Note: the PDK is modified. The flow below ran on IHP SG13G2 with a modified .lib file, in which the cells' delays, pin capacitances and power were randomly rescaled. The results are therefore not those of the original IHP SG13G2. The other PDK files (.lef, .gds, wire RC) are unchanged.

==> src/rtl/if_fetch_queue.sv <==
// Instruction-fetch stage with a DEPTH-entry prefetch queue of {pc, instruction} pairs.
// Issues single-outstanding sequential reads and supports redirect with flush.
module if_fetch_queue #(
  parameter int unsigned      WIDTH    = 16,
  parameter int unsigned      DEPTH    = 4,
  parameter logic [WIDTH-1:0] RESET_PC = 16'h0000
) (
  input  logic                       clk,
  input  logic                       reset,
  output logic                       mem_read,
  output logic [WIDTH-1:0]           mem_address,
  input  logic                       mem_resp,
  input  logic [WIDTH-1:0]           mem_rdata,
  input  logic                       redirect_en,
  input  logic [WIDTH-1:0]           redirect_pc,
  input  logic                       deq,
  output logic                       valid_out,
  output logic [WIDTH-1:0]           instr_out,
  output logic [WIDTH-1:0]           pc_out,
  output logic                       stall,
  output logic [$clog2(DEPTH+1)-1:0] count_out
);

  localparam int unsigned   CW   = $clog2(DEPTH + 1);
  localparam int unsigned   PW   = $clog2(DEPTH);
  localparam logic [CW-1:0] FULL = CW'(DEPTH);

  typedef enum logic [1:0] {IDLE, REQ, DROP} state_t;

  state_t           state_q, state_d;
  logic [WIDTH-1:0] fetch_pc_q, fetch_pc_d;
  logic [WIDTH-1:0] drop_addr_q, drop_addr_d;
  logic [CW-1:0]    count_q, count_d;
  logic [PW-1:0]    head_q, head_d;
  logic [PW-1:0]    tail_q, tail_d;
  logic [WIDTH-1:0] pc_mem_q [DEPTH];
  logic [WIDTH-1:0] pc_mem_d [DEPTH];
  logic [WIDTH-1:0] instr_mem_q [DEPTH];
  logic [WIDTH-1:0] instr_mem_d [DEPTH];
  logic             do_push;
  logic             do_deq;

  always_comb begin
    state_d     = state_q;
    fetch_pc_d  = fetch_pc_q;
    drop_addr_d = drop_addr_q;
    count_d     = count_q;
    head_d      = head_q;
    tail_d      = tail_q;
    pc_mem_d    = pc_mem_q;
    instr_mem_d = instr_mem_q;
    do_push     = (state_q == REQ) && mem_resp;
    do_deq      = deq && (count_q != '0);

    if (redirect_en) begin
      count_d    = '0;
      head_d     = '0;
      tail_d     = '0;
      fetch_pc_d = redirect_pc;
      unique case (state_q)
        REQ: begin
          if (mem_resp) begin
            state_d = IDLE;
          end else begin
            state_d     = DROP;
            drop_addr_d = fetch_pc_q;
          end
        end
        // A response landing in the same cycle retires the dropped request.
        DROP:    state_d = mem_resp ? IDLE : DROP;
        default: state_d = IDLE;
      endcase
    end else begin
      if (do_push) begin
        pc_mem_d[tail_q]    = fetch_pc_q;
        instr_mem_d[tail_q] = mem_rdata;
        tail_d              = tail_q + PW'(1);
        fetch_pc_d          = fetch_pc_q + WIDTH'(2);
      end
      if (do_deq) begin
        head_d = head_q + PW'(1);
      end
      count_d = count_q + CW'(do_push) - CW'(do_deq);
      unique case (state_q)
        IDLE:    state_d = (count_d < FULL) ? REQ : IDLE;
        REQ:     if (mem_resp) state_d = (count_d < FULL) ? REQ : IDLE;
        DROP:    if (mem_resp) state_d = IDLE;
        default: state_d = IDLE;
      endcase
    end
  end

  always_ff @(posedge clk) begin
    if (reset) begin
      state_q     <= IDLE;
      fetch_pc_q  <= RESET_PC;
      drop_addr_q <= '0;
      count_q     <= '0;
      head_q      <= '0;
      tail_q      <= '0;
    end else begin
      state_q     <= state_d;
      fetch_pc_q  <= fetch_pc_d;
      drop_addr_q <= drop_addr_d;
      count_q     <= count_d;
      head_q      <= head_d;
      tail_q      <= tail_d;
    end
  end

  always_ff @(posedge clk) begin
    pc_mem_q    <= pc_mem_d;
    instr_mem_q <= instr_mem_d;
  end

  assign mem_read    = (state_q != IDLE);
  assign mem_address = (state_q == DROP) ? drop_addr_q : fetch_pc_q;
  assign valid_out   = (count_q != '0);
  assign stall       = ~valid_out;
  assign count_out   = count_q;
  assign instr_out   = instr_mem_q[head_q];
  assign pc_out      = pc_mem_q[head_q];

endmodule

==> config.mk <==
export PLATFORM = ihp-sg13g2
export DESIGN_NAME = if_fetch_queue
export DESIGN_NICKNAME = d
export VERILOG_FILES = /design/src/rtl/if_fetch_queue.sv
export SDC_FILE = /design/constraint.sdc
export NUM_CORES = 1
export LEC_CHECK = 0
export ABC_AREA = 1
export BUFFER_PORTS_ARGS = -buffer_cell sg13g2_buf_4
export CAP_MARGIN = 5
export CORE_ASPECT_RATIO = 0.75
export CORE_MARGIN = 25
export CORE_UTILIZATION = 60
export DETAILED_ROUTE_END_ITERATION = 16
export LIB_FILES = /design/modified/sg13g2_stdcell_typ_1p20V_25C.lib
export PLACE_DENSITY = 0.84
export SETUP_SLACK_MARGIN = 0.4
export SYNTH_ARGS = -nofsm -noshare
export SYNTH_HDL_FRONTEND = slang
export SYNTH_SLANG_ARGS = --single-unit
==> constraint.sdc <==
create_clock -name clk -period 2.21 [get_ports clk]
set_clock_uncertainty 0.1 [all_clocks]
set_input_delay 0.442 -clock clk [delete_from_list [all_inputs] [get_ports clk]]
set_output_delay 0.442 -clock clk [all_outputs]
set_load 0.02 [all_outputs]
==> ihp-sg13g2_excerpts/config.mk <==
# Excerpt of ihp-sg13g2/config.mk
# The design's config.mk overrides what is set with ?=.
export DONT_USE_CELLS += \
sg13g2_lgcp_1 \
sg13g2_sighold \
sg13g2_slgcp_1 \
sg13g2_dfrbp_2
export MIN_ROUTING_LAYER    ?= Metal2
export MAX_ROUTING_LAYER    ?= Metal5
==> ihp-sg13g2_excerpts/tech.lef <==
# Excerpt of ihp-sg13g2/lef/sg13g2_tech.lef
LAYER Metal2
  TYPE ROUTING ;
  DIRECTION VERTICAL ;
  PITCH 0.48 ;
  WIDTH 0.20 ;
END Metal2
LAYER Metal3
  TYPE ROUTING ;
  DIRECTION HORIZONTAL ;
  PITCH 0.42 ;
  WIDTH 0.20 ;
END Metal3
LAYER Metal4
  TYPE ROUTING ;
  DIRECTION VERTICAL ;
  PITCH 0.48 ;
  WIDTH 0.20 ;
END Metal4
LAYER Metal5
  TYPE ROUTING ;
  DIRECTION HORIZONTAL ;
  PITCH 0.42 ;
  WIDTH 0.20 ;
END Metal5
# Excerpt of ihp-sg13g2/lef/sg13g2_stdcell.lef
SITE CoreSite
  CLASS CORE ;
  SIZE 0.48 BY 3.78 ;
END CoreSite
==> ihp-sg13g2_excerpts/setRC.tcl <==
# Excerpt of ihp-sg13g2/setRC.tcl
# Resistance in kohm and capacitance in pF, per um of wire. Final timing uses extracted values instead.
set_layer_rc -layer Metal2 -resistance 2.53519E-03 -capacitance 1.69121E-04
set_layer_rc -layer Metal3 -resistance 1.54329E-03 -capacitance 1.82832E-04
set_layer_rc -layer Metal4 -resistance 6.31424E-04 -capacitance 1.66454E-04
set_layer_rc -layer Metal5 -resistance 6.84051E-04 -capacitance 8.57431E-05
set_wire_rc -signal -resistance 2.07259E-03 -capacitance 1.73072E-04
set_wire_rc -clock -resistance 2.48603E-03 -capacitance 1.44812E-04
==> ihp-sg13g2_excerpts/modified/cells.lib <==
/* modified .lib: these are not the original PDK's values */
/* Excerpt of the modified library that the flow read. Cells: for some kinds of gate, the type with
   the most instances after synthesis of run 1. It also covers part of the worst setup path after
   synthesis of run 1. Some of that path's arcs have their delay table, with only the index points
   near the path's slews and loads. Where several tables fit an arc's edges, the slowest sets its
   delay; tables that set no delay on this path are left out. The other tables are samples, cut to
   their first index points. Other cells, attributes and tables are omitted. */
/* /design/modified/sg13g2_stdcell_typ_1p20V_25C.lib (modified) */
library (sg13g2_stdcell_typ_1p20V_25C) {
  delay_model : table_lookup;
  capacitive_load_unit (1,pf);
  leakage_power_unit : "1pW";
  time_unit : "1ns";
  voltage_unit : "1V";
  nom_voltage : 1.2;
  power_lut_template (POWER_7x7ds1) {
    variable_1 : input_transition_time;
    variable_2 : total_output_net_capacitance;
  }
  lu_table_template (TIMING_DELAY_7x7ds1) {
    variable_1 : input_net_transition;
    variable_2 : total_output_net_capacitance;
  }
  power_lut_template (passive_POWER_7x1ds1) {
    variable_1 : input_transition_time;
  }
  cell (sg13g2_a21oi_1) {
    area : 9.072;
    cell_leakage_power : 152.254;
    pin (Y) {
      direction : "output";
      function : "!((A1*A2)+B1)";
      timing () {
        related_pin : "A1";
        timing_sense : negative_unate;
        timing_type : combinational;
        cell_fall (TIMING_DELAY_7x7ds1) {
          index_1 ("0.0186, 0.0966, 0.174");
          index_2 ("0.001, 0.0234");
          values ( \
            "0.0462, 0.157104", \
            "0.0803001, 0.206256", \
            "0.101634, 0.249486" \
          );
        }
      }
      internal_power () {
        related_pin : "B1";
        rise_power (POWER_7x7ds1) {
          index_1 ("0.0186, 0.0966");
          index_2 ("0.001, 0.0234");
          values ( \
            "0.00231502, 0.00277691", \
            "0.00225366, 0.00252001" \
          );
        }
      }
    }
    pin (A1) {
      direction : "input";
      capacitance : 0.00256183;
    }
    pin (A2) {
      direction : "input";
      capacitance : 0.00259207;
    }
    pin (B1) {
      direction : "input";
      capacitance : 0.00244655;
    }
  }
  cell (sg13g2_a22oi_1) {
    area : 10.8486;
    pin (Y) {
      direction : "output";
      function : "!((A1*A2)+(B1*B2))";
      timing () {
        related_pin : "A1";
        timing_sense : negative_unate;
        timing_type : combinational;
        when : "(A2 * B1)";
        cell_rise (TIMING_DELAY_7x7ds1) {
          index_1 ("0.0186, 0.0966");
          index_2 ("0.001, 0.0234, 0.039");
          values ( \
            "0.0632681, 0.217093, 0.322617", \
            "0.0959728, 0.256062, 0.362021" \
          );
        }
      }
    }
    pin (A1) {
      direction : "input";
      capacitance : 0.00263807;
    }
    pin (A2) {
      direction : "input";
      capacitance : 0.00263134;
    }
    pin (B1) {
      direction : "input";
      capacitance : 0.00258219;
    }
    pin (B2) {
      direction : "input";
      capacitance : 0.00256308;
    }
  }
  cell (sg13g2_and2_1) {
    area : 9.072;
    cell_leakage_power : 173.389;
    pin (X) {
      direction : "output";
      function : "(A*B)";
      timing () {
        related_pin : "A";
        timing_sense : positive_unate;
        timing_type : combinational;
        cell_rise (TIMING_DELAY_7x7ds1) {
          index_1 ("0.0186, 0.0966");
          index_2 ("0.001, 0.0234");
          values ( \
            "0.0444193, 0.0905049", \
            "0.0659864, 0.112724" \
          );
        }
      }
    }
    pin (A) {
      direction : "input";
      capacitance : 0.00180522;
    }
    pin (B) {
      direction : "input";
      capacitance : 0.00180065;
    }
  }
  cell (sg13g2_buf_1) {
    area : 7.2576;
    cell_leakage_power : 152.237;
    pin (X) {
      direction : "output";
      function : "A";
      timing () {
        related_pin : "A";
        timing_sense : positive_unate;
        timing_type : combinational;
        cell_rise (TIMING_DELAY_7x7ds1) {
          index_1 ("0.0186, 0.0966, 0.174");
          index_2 ("0.001, 0.0234, 0.039");
          values ( \
            "0.054671, 0.126847, 0.17478", \
            "0.0912717, 0.164151, 0.212163", \
            "0.114167, 0.187857, 0.235777" \
          );
        }
      }
    }
    pin (A) {
      direction : "input";
      capacitance : 0.00219549;
    }
  }
  cell (sg13g2_dfrbpq_1) {
    area : 48.9888;
    cell_leakage_power : 1296.71;
    pin (Q) {
      direction : "output";
      function : "IQ";
      timing () {
        related_pin : "CLK";
        timing_sense : non_unate;
        timing_type : rising_edge;
        cell_rise (TIMING_DELAY_7x7ds1) {
          index_1 ("0.0186, 0.0966");
          index_2 ("0.001, 0.0234, 0.039");
          values ( \
            "0.193827, 0.274729, 0.328441", \
            "0.240415, 0.32203, 0.375886" \
          );
        }
      }
    }
    pin (CLK) {
      direction : "input";
      capacitance : 0.00288047;
      internal_power () {
        rise_power (passive_POWER_7x1ds1) {
          index_1 ("0.0186, 0.0966");
          values ( \
            "0.0127038, 0.0122596" \
          );
        }
      }
    }
    pin (D) {
      direction : "input";
      capacitance : 0.0014764;
    }
    pin (RESET_B) {
      direction : "input";
      capacitance : 0.00529013;
    }
    ff (IQ,IQN) {
      clear : "RESET_B'";
      clocked_on : "CLK";
      next_state : "D";
    }
  }
  cell (sg13g2_inv_1) {
    area : 5.4432;
    cell_leakage_power : 127.896;
    pin (Y) {
      direction : "output";
      function : "!(A)";
      timing () {
        related_pin : "A";
        timing_sense : negative_unate;
        timing_type : combinational;
        cell_rise (TIMING_DELAY_7x7ds1) {
          index_1 ("0.0186, 0.0966");
          index_2 ("0.001, 0.0234");
          values ( \
            "0.0232381, 0.0959335", \
            "0.0450117, 0.143938" \
          );
        }
      }
    }
    pin (A) {
      direction : "input";
      capacitance : 0.00278143;
    }
  }
  cell (sg13g2_nand2_1) {
    area : 7.2576;
    cell_leakage_power : 198.239;
    pin (Y) {
      direction : "output";
      function : "!(A*B)";
      timing () {
        related_pin : "A";
        timing_sense : negative_unate;
        timing_type : combinational;
        cell_rise (TIMING_DELAY_7x7ds1) {
          index_1 ("0.0186, 0.0966");
          index_2 ("0.001, 0.0234, 0.039");
          values ( \
            "0.0240811, 0.0920719, 0.137902", \
            "0.0463279, 0.137284, 0.184748" \
          );
        }
      }
    }
    pin (A) {
      direction : "input";
      capacitance : 0.00207787;
    }
    pin (B) {
      direction : "input";
      capacitance : 0.00214425;
    }
  }
  cell (sg13g2_nor2_1) {
    area : 7.2576;
    cell_leakage_power : 126.873;
    pin (Y) {
      direction : "output";
      function : "!(A+B)";
      timing () {
        related_pin : "A";
        timing_sense : negative_unate;
        timing_type : combinational;
        cell_rise (TIMING_DELAY_7x7ds1) {
          index_1 ("0.0186, 0.0966, 0.174");
          index_2 ("0.001, 0.0234");
          values ( \
            "0.0285246, 0.117584", \
            "0.0446152, 0.138747", \
            "0.0533582, 0.157213" \
          );
        }
      }
      internal_power () {
        related_pin : "B";
        rise_power (POWER_7x7ds1) {
          index_1 ("0.0186, 0.0966");
          index_2 ("0.001, 0.0234");
          values ( \
            "0.00184645, 0.0021918", \
            "0.00177749, 0.00198243" \
          );
        }
      }
    }
    pin (A) {
      direction : "input";
      capacitance : 0.00291905;
    }
    pin (B) {
      direction : "input";
      capacitance : 0.0028023;
    }
  }
  cell (sg13g2_o21ai_1) {
    area : 9.072;
    cell_leakage_power : 165.898;
    pin (Y) {
      direction : "output";
      function : "!((A1+A2)*B1)";
      timing () {
        related_pin : "A1";
        timing_sense : negative_unate;
        timing_type : combinational;
        cell_rise (TIMING_DELAY_7x7ds1) {
          index_1 ("0.0186, 0.0966, 0.174");
          index_2 ("0.001, 0.0234, 0.039");
          values ( \
            "0.0748625, 0.250462, 0.370702", \
            "0.10679, 0.286756, 0.407313", \
            "0.12755, 0.317817, 0.438815" \
          );
        }
      }
    }
    pin (A1) {
      direction : "input";
      capacitance : 0.00236009;
    }
    pin (A2) {
      direction : "input";
      capacitance : 0.00233842;
    }
    pin (B1) {
      direction : "input";
      capacitance : 0.00224674;
    }
  }
  cell (sg13g2_tiehi) {
    area : 7.2576;
    cell_leakage_power : 155.036;
    pin (L_HI) {
      direction : "output";
      function : "1";
    }
  }
  cell (sg13g2_xnor2_1) {
    area : 14.5152;
    cell_leakage_power : 447.964;
    pin (Y) {
      direction : "output";
      function : "!(A^B)";
      timing () {
        related_pin : "A";
        timing_sense : non_unate;
        timing_type : combinational;
        cell_rise (TIMING_DELAY_7x7ds1) {
          index_1 ("0.0186, 0.0966, 0.174");
          index_2 ("0.001, 0.0234");
          values ( \
            "0.0435169, 0.149132", \
            "0.0655502, 0.174866", \
            "0.0792378, 0.197094" \
          );
        }
      }
    }
    pin (A) {
      direction : "input";
      capacitance : 0.0053407;
    }
    pin (B) {
      direction : "input";
      capacitance : 0.00483389;
    }
  }
}
# results with the modified .lib
### Use of the excerpt's cells after synthesis of run 1

Cells by type
* nor2_1: count 198, area 1437.0 um^2
* a21oi_1: count 196, area 1778.1 um^2
* dfrbpq_1: count 169, area 8279.1 um^2
* nand2_1: count 89, area 645.9 um^2
* inv_1: count 43, area 234.1 um^2
* a22oi_1: count 40, area 433.9 um^2
* buf_1: count 33, area 239.5 um^2
* o21ai_1: count 17, area 154.2 um^2
* xnor2_1: count 5, area 72.6 um^2
* and2_1: count 3, area 27.2 um^2
* tiehi: count 1, area 7.3 um^2
* types not in the excerpt (19): count 115, area 1458.8 um^2
* all cells: count 909, area 14767.7 um^2

### Slew, load and delay along the worst setup path after synthesis of run 1

OpenSTA, ideal clock, no wires.

* path kind: flip-flop to output port
* clock arrival at the launching flip-flop: 0.0000 ns

Arcs
* dfrbpq_1: timing arc CLK->Q, edges rise->rise, input transition 0.0000 ns, output load 0.0022 pF, cell delay 0.1871 ns, arrival at the output 0.1871 ns
* buf_1: timing arc A->X, edges rise->rise, input transition 0.0271 ns, output load 0.0095 pF, cell delay 0.0861 ns, arrival at the output 0.2732 ns
* buf_1: timing arc A->X, edges rise->rise, input transition 0.0537 ns, output load 0.0238 pF, cell delay 0.1449 ns, arrival at the output 0.4181 ns
* buf_1: timing arc A->X, edges rise->rise, input transition 0.1160 ns, output load 0.0254 pF, cell delay 0.1762 ns, arrival at the output 0.5943 ns
* a21oi_1: timing arc A1->Y, edges rise->fall, input transition 0.1234 ns, output load 0.0027 pF, cell delay 0.0976 ns, arrival at the output 0.6919 ns
* a22oi_1: timing arc A1->Y, edges fall->rise, input transition 0.0639 ns, output load 0.0200 pF, cell delay 0.2158 ns, arrival at the output 0.9077 ns

* arrival: 0.9077 ns
* data required time: 1.6680 ns
* path slack: 0.7603 ns

# results with the modified .lib
==> flow_metrics.tcl, run 1 <==
set metrics [dict create \
    power.density_nw_per_um2 515 \
    drc 0 \
    grt_setup_unrepaired "yes" \
    post_dp_cell_area_um2 17300 \
    ys_seq_elements 169 \
    root_buffer "buf_8" \
    avgSynthCellArea_um2 16.2 \
    ant_nets 0 \
    clk_latency_ns 0.41 \
    drv_fanout 1 \
    wl_metal3_um 15300 \
    reg2reg_depth 8 \
    area_delta_synth_final_pct 37.0 \
    setup_violations 0 \
    synth_common_cells "nor2_1 (198), a21oi_1 (196), dfrbpq_1 (169)" \
    max-vdd-ir-drop_uv 9370 \
    fillers 746 \
    design_area_um2 20200 \
    ys_types 30 \
    num_rows 35 \
    clock_path_buffers 3 \
    synth.top_cell.area_share_pct 56.1 \
    ys_top_cells_by_area "dfrbpq_1 (56%), a21oi_1 (12%), nor2_1 (9.7%)" \
    slew_viol_final 0 \
    gp_congestion 0.472 \
    routed_via_density 6.36 \
    cp_max_fo 8 \
    relSlewSlack_pct 85.7 \
    dr.pass1.iters 6 \
    wire_per_inst_um 30.7 \
    drive_gt1_share_pct 22.3 \
    grt_max_degree 17 \
    clk_pin_slew_ns 0.03 \
    first_global_vias 7611 \
    worstMarginPinSlew_ns 0.358 \
    yosysSeqAreaShare_pct 56.1 \
    cp.arrival_ns 1.46 \
    tritoncts "built" \
    cts_buffers 49 \
    core-area_um2 23900 \
    netlist_area_um2 14800 \
    initial_utilization_pct 61.9 \
    ctsHtreeMaxLevel 5 \
    yosysMostFrequentCell "nor2_1" \
    grt.total_usage_pct 10.5 \
    critical_path_required_ns 1.67 \
    layout.nets 1309 \
    well_tap_count 0 \
    grt_overflow 0 \
    synth_warnings 1 \
    antenna_cells 0 \
    fin_crit_ns 2.01 \
    drv_cap 0 \
    max_freq_mhz 499 \
    final.setup.tns_ns 0 \
    drt_wl_total_um 39200 \
    failed_checks "fanout limit" \
    finalCritPeriodShare_pct 90.7 \
    hold_viol_final 0 \
    clock_sinks 169 \
    drt-metal2-wl_um 19400 \
    syn_inst 909 \
    vias 8130 \
    critPathCaptureType "primary output" \
    initialDrtViolationCount 692 \
    antenna_found_initial 0 \
    die_height_um 186 \
    wl_metal4_um 4520 \
    p_leak_nw 883 \
    whs_path_depth 2 \
    synth_ff_type "dfrbpq_1" \
    dpl.hpwl_um 21900 \
    hold_class "in2reg" \
    dieArea_um2 43000 \
    postLayoutCoreUtil_pct 84.7 \
    grt_pass1_wl_um 52800 \
    cp-start-kind "flop" \
    io_pins 91 \
    setup.worst_path.class "reg2out" \
    io_buffers 90 \
    yosysTopAreaCell "dfrbpq_1" \
    die_x_um 231 \
    status "finished, violations left" \
]
[power by group]
part / internal [mW] / switching (mW) / total (mW)
clock: 2.70 / 1.07 / 3.77
combinational: 0.593 / 0.633 / 1.23
sequential: 5.28 / 0.138 / 5.41
[sequential cells by signal, summed over array words and instances, names as in the netlist]
| register | flops |
|---|---|
| tail_q | 2 |
| state_q | 2 |
| count_out | 3 |
| drop_addr_q | 16 |
| instr_mem_q | 64 |
| pc_mem_q | 64 |
| head_q | 2 |
| fetch_pc_q | 16 |
[cells in the final DEF (no fill, tap or decap), types with 6 or more instances in the layout]
cell type / n
a21oi_1: 168
a21oi_2: 30
a221oi_1: 8
a22oi_1: 40
buf_1: 70
buf_16: 32
buf_2: 12
buf_4: 91
buf_8: 53
dfrbpq_1: 165
inv_1: 48
inv_2: 6
nand2_1: 60
nand2_2: 35
nand3_1: 6
nor2_1: 198
nor3_1: 27
nor3_2: 9
o21ai_1: 17
tiehi: 169
[through the flow]
step	power, mW	std cells	hold WS (ns)	setup slack [ns]
6_report	10.4	1279	0.110	0.205
4_1_cts	10.3	1272	0.0877	0.292
3_3_place_gp	6.52	1200	0.205	0.372
2_1_floorplan	5.96	1077	0.195	0.760
5_1_grt	10.7	1279	0.0808	0.139
3_5_place_dp	6.55	1200	0.206	0.345
[logic make-up after synthesis]
group                     Yosys count  share of synthesized area [%]
and+or+nand+nor                   352                           18.9
other                               1                         0.0491
DFF                               169                           56.1
AOI/OAI and AO/OA                 263                           17.0
xor gates and xnor gates            8                          0.786
buffers and inverters             116                           7.16
[metal layers]
layer / part of all wire [%] / GRT usage, % / up-vias
Metal2: 49 / 27.8 / 3801
Metal3: 39 / 15.1 / 565
Metal1: - / - / 3759
Metal4: 12 / 0.951 / 5
Metal5: 0.087 / 0 / -
[cell type report]
type | count | area (µm²) | share of cell area (%)
clock buffer | 49 | 1500 | 7.43
clock inverter | 9 | 49.0 | 0.242
sequential | 169 | 8290 | 41.0
tie | 169 | 1230 | 6.06
timing repair buffer | 209 | 3140 | 15.5
multi-input combinational | 623 | 5690 | 28.1
inverter | 51 | 336 | 1.66
[worst paths after layout]
check	startpoint	to	slack [ns]
min	reset	state_q[1]$_SDFFE_PP0P_	0.11
max	head_q[0]$_SDFFE_PP0P_	pc_out[5]	0.20
min reg2reg	fetch_pc_q[0]$_SDFFE_PP0P_	drop_addr_q[0]$_SDFFE_PP0P_	0.22
max reg2reg	fetch_pc_q[3]$_SDFFE_PP0P_	fetch_pc_q[12]$_SDFFE_PP0P_	0.48
[critical path: stages (launching register included)]
cell and delay [ns]:
dfrbpq_2 0.31, inv_4 0.08, buf_16 0.10, buf_16 0.08, buf_16 0.08, nand2_2 0.05, a22oi_1 0.17, buf_4 0.19
[repair_timing]
action / in CTS / in global routing
pin swaps: 26 / 20
resized for setup: 118 / 59
setup buffers: 14 / 7
endpoints found under the setup margin: 46 / 79
hold buffers: 0 / 0
Power figures use the tool's default switching activity.
==> inputs of run 2 (changes only) <==
--- a/config.mk
+++ b/config.mk
@@ -8,7 +8,6 @@
 export ABC_AREA = 1
 export BUFFER_PORTS_ARGS = -buffer_cell sg13g2_buf_4
 export CAP_MARGIN = 5
-export CORE_ASPECT_RATIO = 0.75
 export CORE_MARGIN = 25
 export CORE_UTILIZATION = 60
 export DETAILED_ROUTE_END_ITERATION = 16
==> constraint.sdc (replaced) <==
create_clock -name clk -period 2.21 [get_ports clk]
set_clock_uncertainty 0.1 [all_clocks]
set_input_delay 0.442 -clock clk [delete_from_list [all_inputs] [get_ports clk]]
set_output_delay 0.442 -clock clk [all_outputs]
set_load 0.05 [all_outputs]
# results with the modified .lib
==> flow_metrics.tcl, run 2 (same netlist as run 1, synthesis figures left out) <==
set metrics [dict create \
    status "finished, violations left" \
    failed_checks "fanout limit" \
    io_pins 91 \
    max_freq_mhz 513 \
    worst-r2r-setup-slack_ns 0.45 \
    postLayoutCoreUtil_pct 84.1 \
    reg2reg_depth 11 \
    grt_max_degree 17 \
    drt_wl_total_um 32000 \
    place_ws_ns 0.418 \
    clk_latency_ns 0.41 \
    antenna_cells 0 \
    wire_per_inst_um 25.1 \
    setup_slack_ns 0.259 \
    clock_path_buffers 3 \
    swShare_pct 19.1 \
    initial_utilization_pct 61.1 \
    hold_class "in2reg" \
    drv_cap 0 \
    seqPwrFrac_pct 49.7 \
    drc 0 \
    fillers 812 \
    max-vdd-ir-drop_uv 4930 \
    top_regs "instr_mem_q (64), pc_mem_q (64)" \
    reg2reg_to "instr_mem_q[22]$_DFFE_PP_" \
    relSlewSlack_pct 89.5 \
    p_leak_nw 901 \
    p_sw_mw 2.08 \
    antenna_found_initial 0 \
    grt.total_usage_pct 9.84 \
    final_common_cell "nor2_1" \
    grt_setup_unrepaired "yes" \
    well_tap_count 0 \
    layout.nets 1305 \
    vias 7400 \
    p_clk_share_pct 34.2 \
    holdBufCountCts 0 \
    core-area_um2 24200 \
    critPathSlowestCell "dfrbpq_2" \
    slew_viol_final 0 \
    power.density_nw_per_um2 536 \
    grt_overflow 0 \
    dr.pass1.iters 6 \
    gp_congestion 0.503 \
    critPathMaxStageDelay_ns 0.31 \
    tritoncts "built" \
    cpMostUsedCell "buf_8" \
    clock_sinks 169 \
    final.setup.tns_ns 0 \
    final_cell_mix "nor2_1 (198), tiehi (169), a21oi_1 (168)" \
    critPathCaptureType "primary output" \
    critical_path_required_ns 1.67 \
    ctsHtreeMaxLevel 5 \
    cp-start-kind "flop" \
    dieArea_um2 42800 \
    cp_max_fo 7 \
    ant_nets 0 \
    clk_pin_slew_ns 0.03 \
    cp.arrival_ns 1.41 \
    routed_via_density 5.80 \
    hold_start "reset" \
    first_global_vias 7296 \
    min_to "state_q[1]$_SDFFE_PP0P_" \
    p_comb_share_pct 16.1 \
    post_dp_cell_area_um2 17300 \
    dpl.hpwl_um 21400 \
    design_area_um2 20300 \
    path_cells "buf_8, buf_16, a21oi_1, a22oi_1, buf_8" \
    setup_violations 0 \
    reg2reg_from "state_q[1]$_SDFFE_PP0P_" \
    setup.worst_path.class "reg2out" \
    area_delta_synth_final_pct 37.7 \
    cts_buffers 49 \
    initialDrtViolationCount 507 \
    drv_fanout 1 \
    worstMarginPinSlew_ns 0.263 \
    hold_viol_final 0 \
    internal-power_mw 8.82 \
    io_buffers 90 \
    num_rows 41 \
    drive_gt1_share_pct 22.2 \
    finalCritPeriodShare_pct 88.3 \
    root_buffer "buf_8" \
    die_x_um 207 \
    whs_path_depth 2 \
    fin_crit_ns 1.95 \
    die_height_um 207 \
    grt_pass1_wl_um 48800 \
]
==> run 2: cell types whose count changed in the layout (fill, tap and decap cells not counted), sizes merged <==
cell  delta
buf      -4
==> run 2: final cells by class <==
class / instances / area (µm²) / share of cell area [%]
clock buffers: 49 / 1500 / 7.40
clock inverters: 9 / 49.0 / 0.241
inverters: 51 / 332 / 1.63
multi-input cells: 623 / 5700 / 28.1
flip-flops and latches: 169 / 8290 / 40.8
tie cells: 169 / 1230 / 6.03
repair buffers: 205 / 3230 / 15.9
==> run 2: power by group through the flow <==
stage | clock network, mW | logic, mW | registers, mW
after floorplan | 0 | 0.848 | 5.39
after global placement | 0 | 1.38 | 5.43
after detailed placement | 0 | 1.41 | 5.44
after CTS | 3.73 | 1.68 | 5.40
after global routing | 3.90 | 1.87 | 5.43
final | 3.73 | 1.75 | 5.41
==> run 2: worst max path at each step <==
stage	cells past startpoint	startpoint	end
2_1_floorplan	5	head_q[0]$_SDFFE_PP0P_	pc_out[10]
3_3_place_gp	6	head_q[0]$_SDFFE_PP0P_	instr_out[3]
3_5_place_dp	9	mem_resp	instr_mem_q[7]$_DFFE_PP_
4_1_cts	5	head_q[0]$_SDFFE_PP0P_	pc_out[10]
5_1_grt	5	head_q[0]$_SDFFE_PP0P_	pc_out[10]
6_report	5	head_q[0]$_SDFFE_PP0P_	instr_out[0]
==> run 2: worst max-delay path: cells and delay by family (launching register included) <==
kind	cells	cell delay (ns)
flops	1	0.31
buf+inv	3	0.41
compound gates	2	0.27
==> run 2: repair_timing <==
item                                    CTS  global route
setup buffers                            16             3
endpoints found under the setup margin   48            53
resized for setup                       160            40
pin swaps                                27            19
==> run 2: per-layer routing <==
metal,vias up,wire length (µm),track usage (%)
Metal3,273,13400,15.0
Metal1,3750,-,-
Metal2,3371,16800,25.3
Metal5,-,35,0
Metal4,6,1770,0.250
==> run 2: metrics by stage <==
step | instances | hold WS (ns) | power [mW]
after floorplan | 1077 | 0.195 | 6.24
after global placement | 1198 | 0.202 | 6.81
after detailed placement | 1198 | 0.205 | 6.85
after CTS | 1272 | 0.0892 | 10.8
after global routing | 1275 | 0.0851 | 11.2
final | 1275 | 0.107 | 10.9
==> inputs of run 3 (changes only) <==
--- a/config.mk
+++ b/config.mk
@@ -9,10 +9,10 @@
 export BUFFER_PORTS_ARGS = -buffer_cell sg13g2_buf_4
 export CAP_MARGIN = 5
 export CORE_MARGIN = 25
-export CORE_UTILIZATION = 60
+export CORE_UTILIZATION = 45
 export DETAILED_ROUTE_END_ITERATION = 16
 export LIB_FILES = /design/modified/sg13g2_stdcell_typ_1p20V_25C.lib
-export PLACE_DENSITY = 0.84
+export PLACE_DENSITY = 0.68
 export SETUP_SLACK_MARGIN = 0.4
 export SYNTH_ARGS = -nofsm -noshare
 export SYNTH_HDL_FRONTEND = slang
# results with the modified .lib
==> flow_metrics.tcl, run 3 (same netlist as run 1, synthesis figures left out) <==
set metrics [dict create \
    clk_latency_ns 0.41 \
    p_leak_nw 2110 \
    relSlewSlack_pct 89.8 \
    clock_sinks 169 \
    internal-power_mw 8.82 \
    grt_overflow 0 \
    gp_congestion 0.491 \
    num_rows 47 \
    hold_start "reset" \
    grt_pass1_wl_um 46500 \
    die_x_um 231 \
    cp-start-kind "flop" \
    core-area_um2 32100 \
    busiest_layer "Metal2" \
    vias 7053 \
    reg2reg_from "fetch_pc_q[3]$_SDFFE_PP0P_" \
    seqPwrFrac_pct 49.8 \
    io_pins 91 \
    initial_utilization_pct 46.1 \
    io_buffers 90 \
    final_common_cell "nor2_1" \
    critPathCaptureType "primary output" \
    initialDrtViolationCount 259 \
    critical_path_required_ns 1.67 \
    path_cells "buf_8, buf_16, buf_16, a21oi_2, a22oi_1, buf_8" \
    max_freq_mhz 514 \
    ctsHtreeMaxLevel 5 \
    p_comb_share_pct 15.9 \
    clock_path_buffers 3 \
    post_dp_cell_area_um2 17300 \
    slew_viol_final 0 \
    max-vdd-ir-drop_uv 12400 \
    drive_gt1_share_pct 22.2 \
    clk_pin_slew_ns 0.03 \
    antenna_found_initial 0 \
    well_tap_count 0 \
    layout.nets 1310 \
    hold_viol_final 0 \
    place_ws_ns 0.313 \
    finalCritPeriodShare_pct 88.0 \
    multiInputGateArea_um2 5630 \
    drt_wl_total_um 30100 \
    dpl.hpwl_um 22200 \
    worstMarginPinSlew_ns 0.256 \
    setup_violations 0 \
    p_clk_share_pct 34.3 \
    dr.pass1.iters 4 \
    cp.arrival_ns 1.40 \
    hold_class "in2reg" \
    grt_use_metal2_pct 17.5 \
    cp_max_fo 8 \
    top_regs "instr_mem_q (64), pc_mem_q (64)" \
    grt.total_usage_pct 7.30 \
    status "finished, violations left" \
    critPathSlowestCell "dfrbpq_2" \
    postLayoutCoreUtil_pct 63.9 \
    antenna_cells 0 \
    swShare_pct 18.7 \
    grt_use_metal4_pct 0.0883 \
    die_height_um 231 \
    drv_fanout 1 \
    root_buffer "buf_8" \
    tritoncts "built" \
    p_sw_mw 2.02 \
    cts_buffers 49 \
    regArea_um2 8290 \
    failed_checks "fanout limit" \
    holdBufCountCts 0 \
    drv_cap 0 \
    design_area_um2 20500 \
    metal3_usage_pct 12.1 \
    grt_setup_unrepaired "yes" \
    fillers 1577 \
    critPathMaxStageDelay_ns 0.29 \
    power_mw 10.8 \
    dieArea_um2 53400 \
    power.density_nw_per_um2 530 \
    routed_via_density 5.51 \
    final_cell_mix "nor2_1 (198), a21oi_1 (179), tiehi (169)" \
    area_delta_synth_final_pct 38.6 \
    first_global_vias 7243 \
    critical_path.startpoint "head_q[0]$_SDFFE_PP0P_" \
    final.setup.tns_ns 0 \
    fin_crit_ns 1.95 \
    setup_slack_ns 0.265 \
    grt_max_degree 17 \
    drc 0 \
    setup.worst_path.class "reg2out" \
    wire_per_inst_um 23.5 \
    ant_nets 0 \
]
[run 3: cell count changes in the layout (fill, tap and decap cells not counted), sizes merged]
cell	before	now
buf	254	259
[run 3: final timing paths]
path,endpoint,slack [ns],cells past startpoint
min reg2reg,drop_addr_q[9]$_SDFFE_PP0P_,0.22,2
max,pc_out[9],0.26,6
min,fetch_pc_q[0]$_SDFFE_PP0P_,0.11,2
max reg2reg,fetch_pc_q[12]$_SDFFE_PP0P_,0.58,8
[run 3: worst max-delay path: cells and delay by family (launching register included)]
| family | cells | cell delay, ns |
|---|---|---|
| buf+inv | 4 | 0.46 |
| flops | 1 | 0.29 |
| compound gates | 2 | 0.25 |
[run 3: timing repair]
| action | CTS | global route |
|---|---|---|
| gates resized for setup | 125 | 71 |
| gates cloned | 0 | 0 |
| pin swaps | 19 | 18 |
| endpoints found under the setup margin | 47 | 63 |
| setup buffers | 13 | 9 |
[run 3: per-stage QoR]
step           cells  hold WS, ns
2_1_floorplan   1077        0.195
3_5_place_dp    1200        0.205
3_3_place_gp    1200        0.202
6_report        1280        0.112
5_1_grt         1280       0.0837
4_1_cts         1271       0.0871
[run 3: power groups by stage]
stage / Combinational (mW) / Clock [mW] / Sequential [mW]
after floorplan: 0.848 / 0 / 5.39
after global placement: 1.39 / 0 / 5.43
after detailed placement: 1.41 / 0 / 5.44
after CTS: 1.65 / 3.74 / 5.40
after global routing: 1.85 / 3.89 / 5.43
final: 1.72 / 3.72 / 5.40
[run 3: area by class of cell]
class,instances,area share [%]
timing repair buffer,210,16.7
tie,169,5.99
clock buffer,49,7.35
sequential,169,40.5
inverter,51,1.74
clock inverter,9,0.239
multi-input combinational,623,27.5
[run 3: routing by layer]
metal   wire, µm  part of all wire [%]  vias up
Metal5        24                 0.080        -
Metal4       696                   2.3        3
Metal3     13600                    45      113
Metal2     15800                    52     3180
Metal1         -                     -     3757
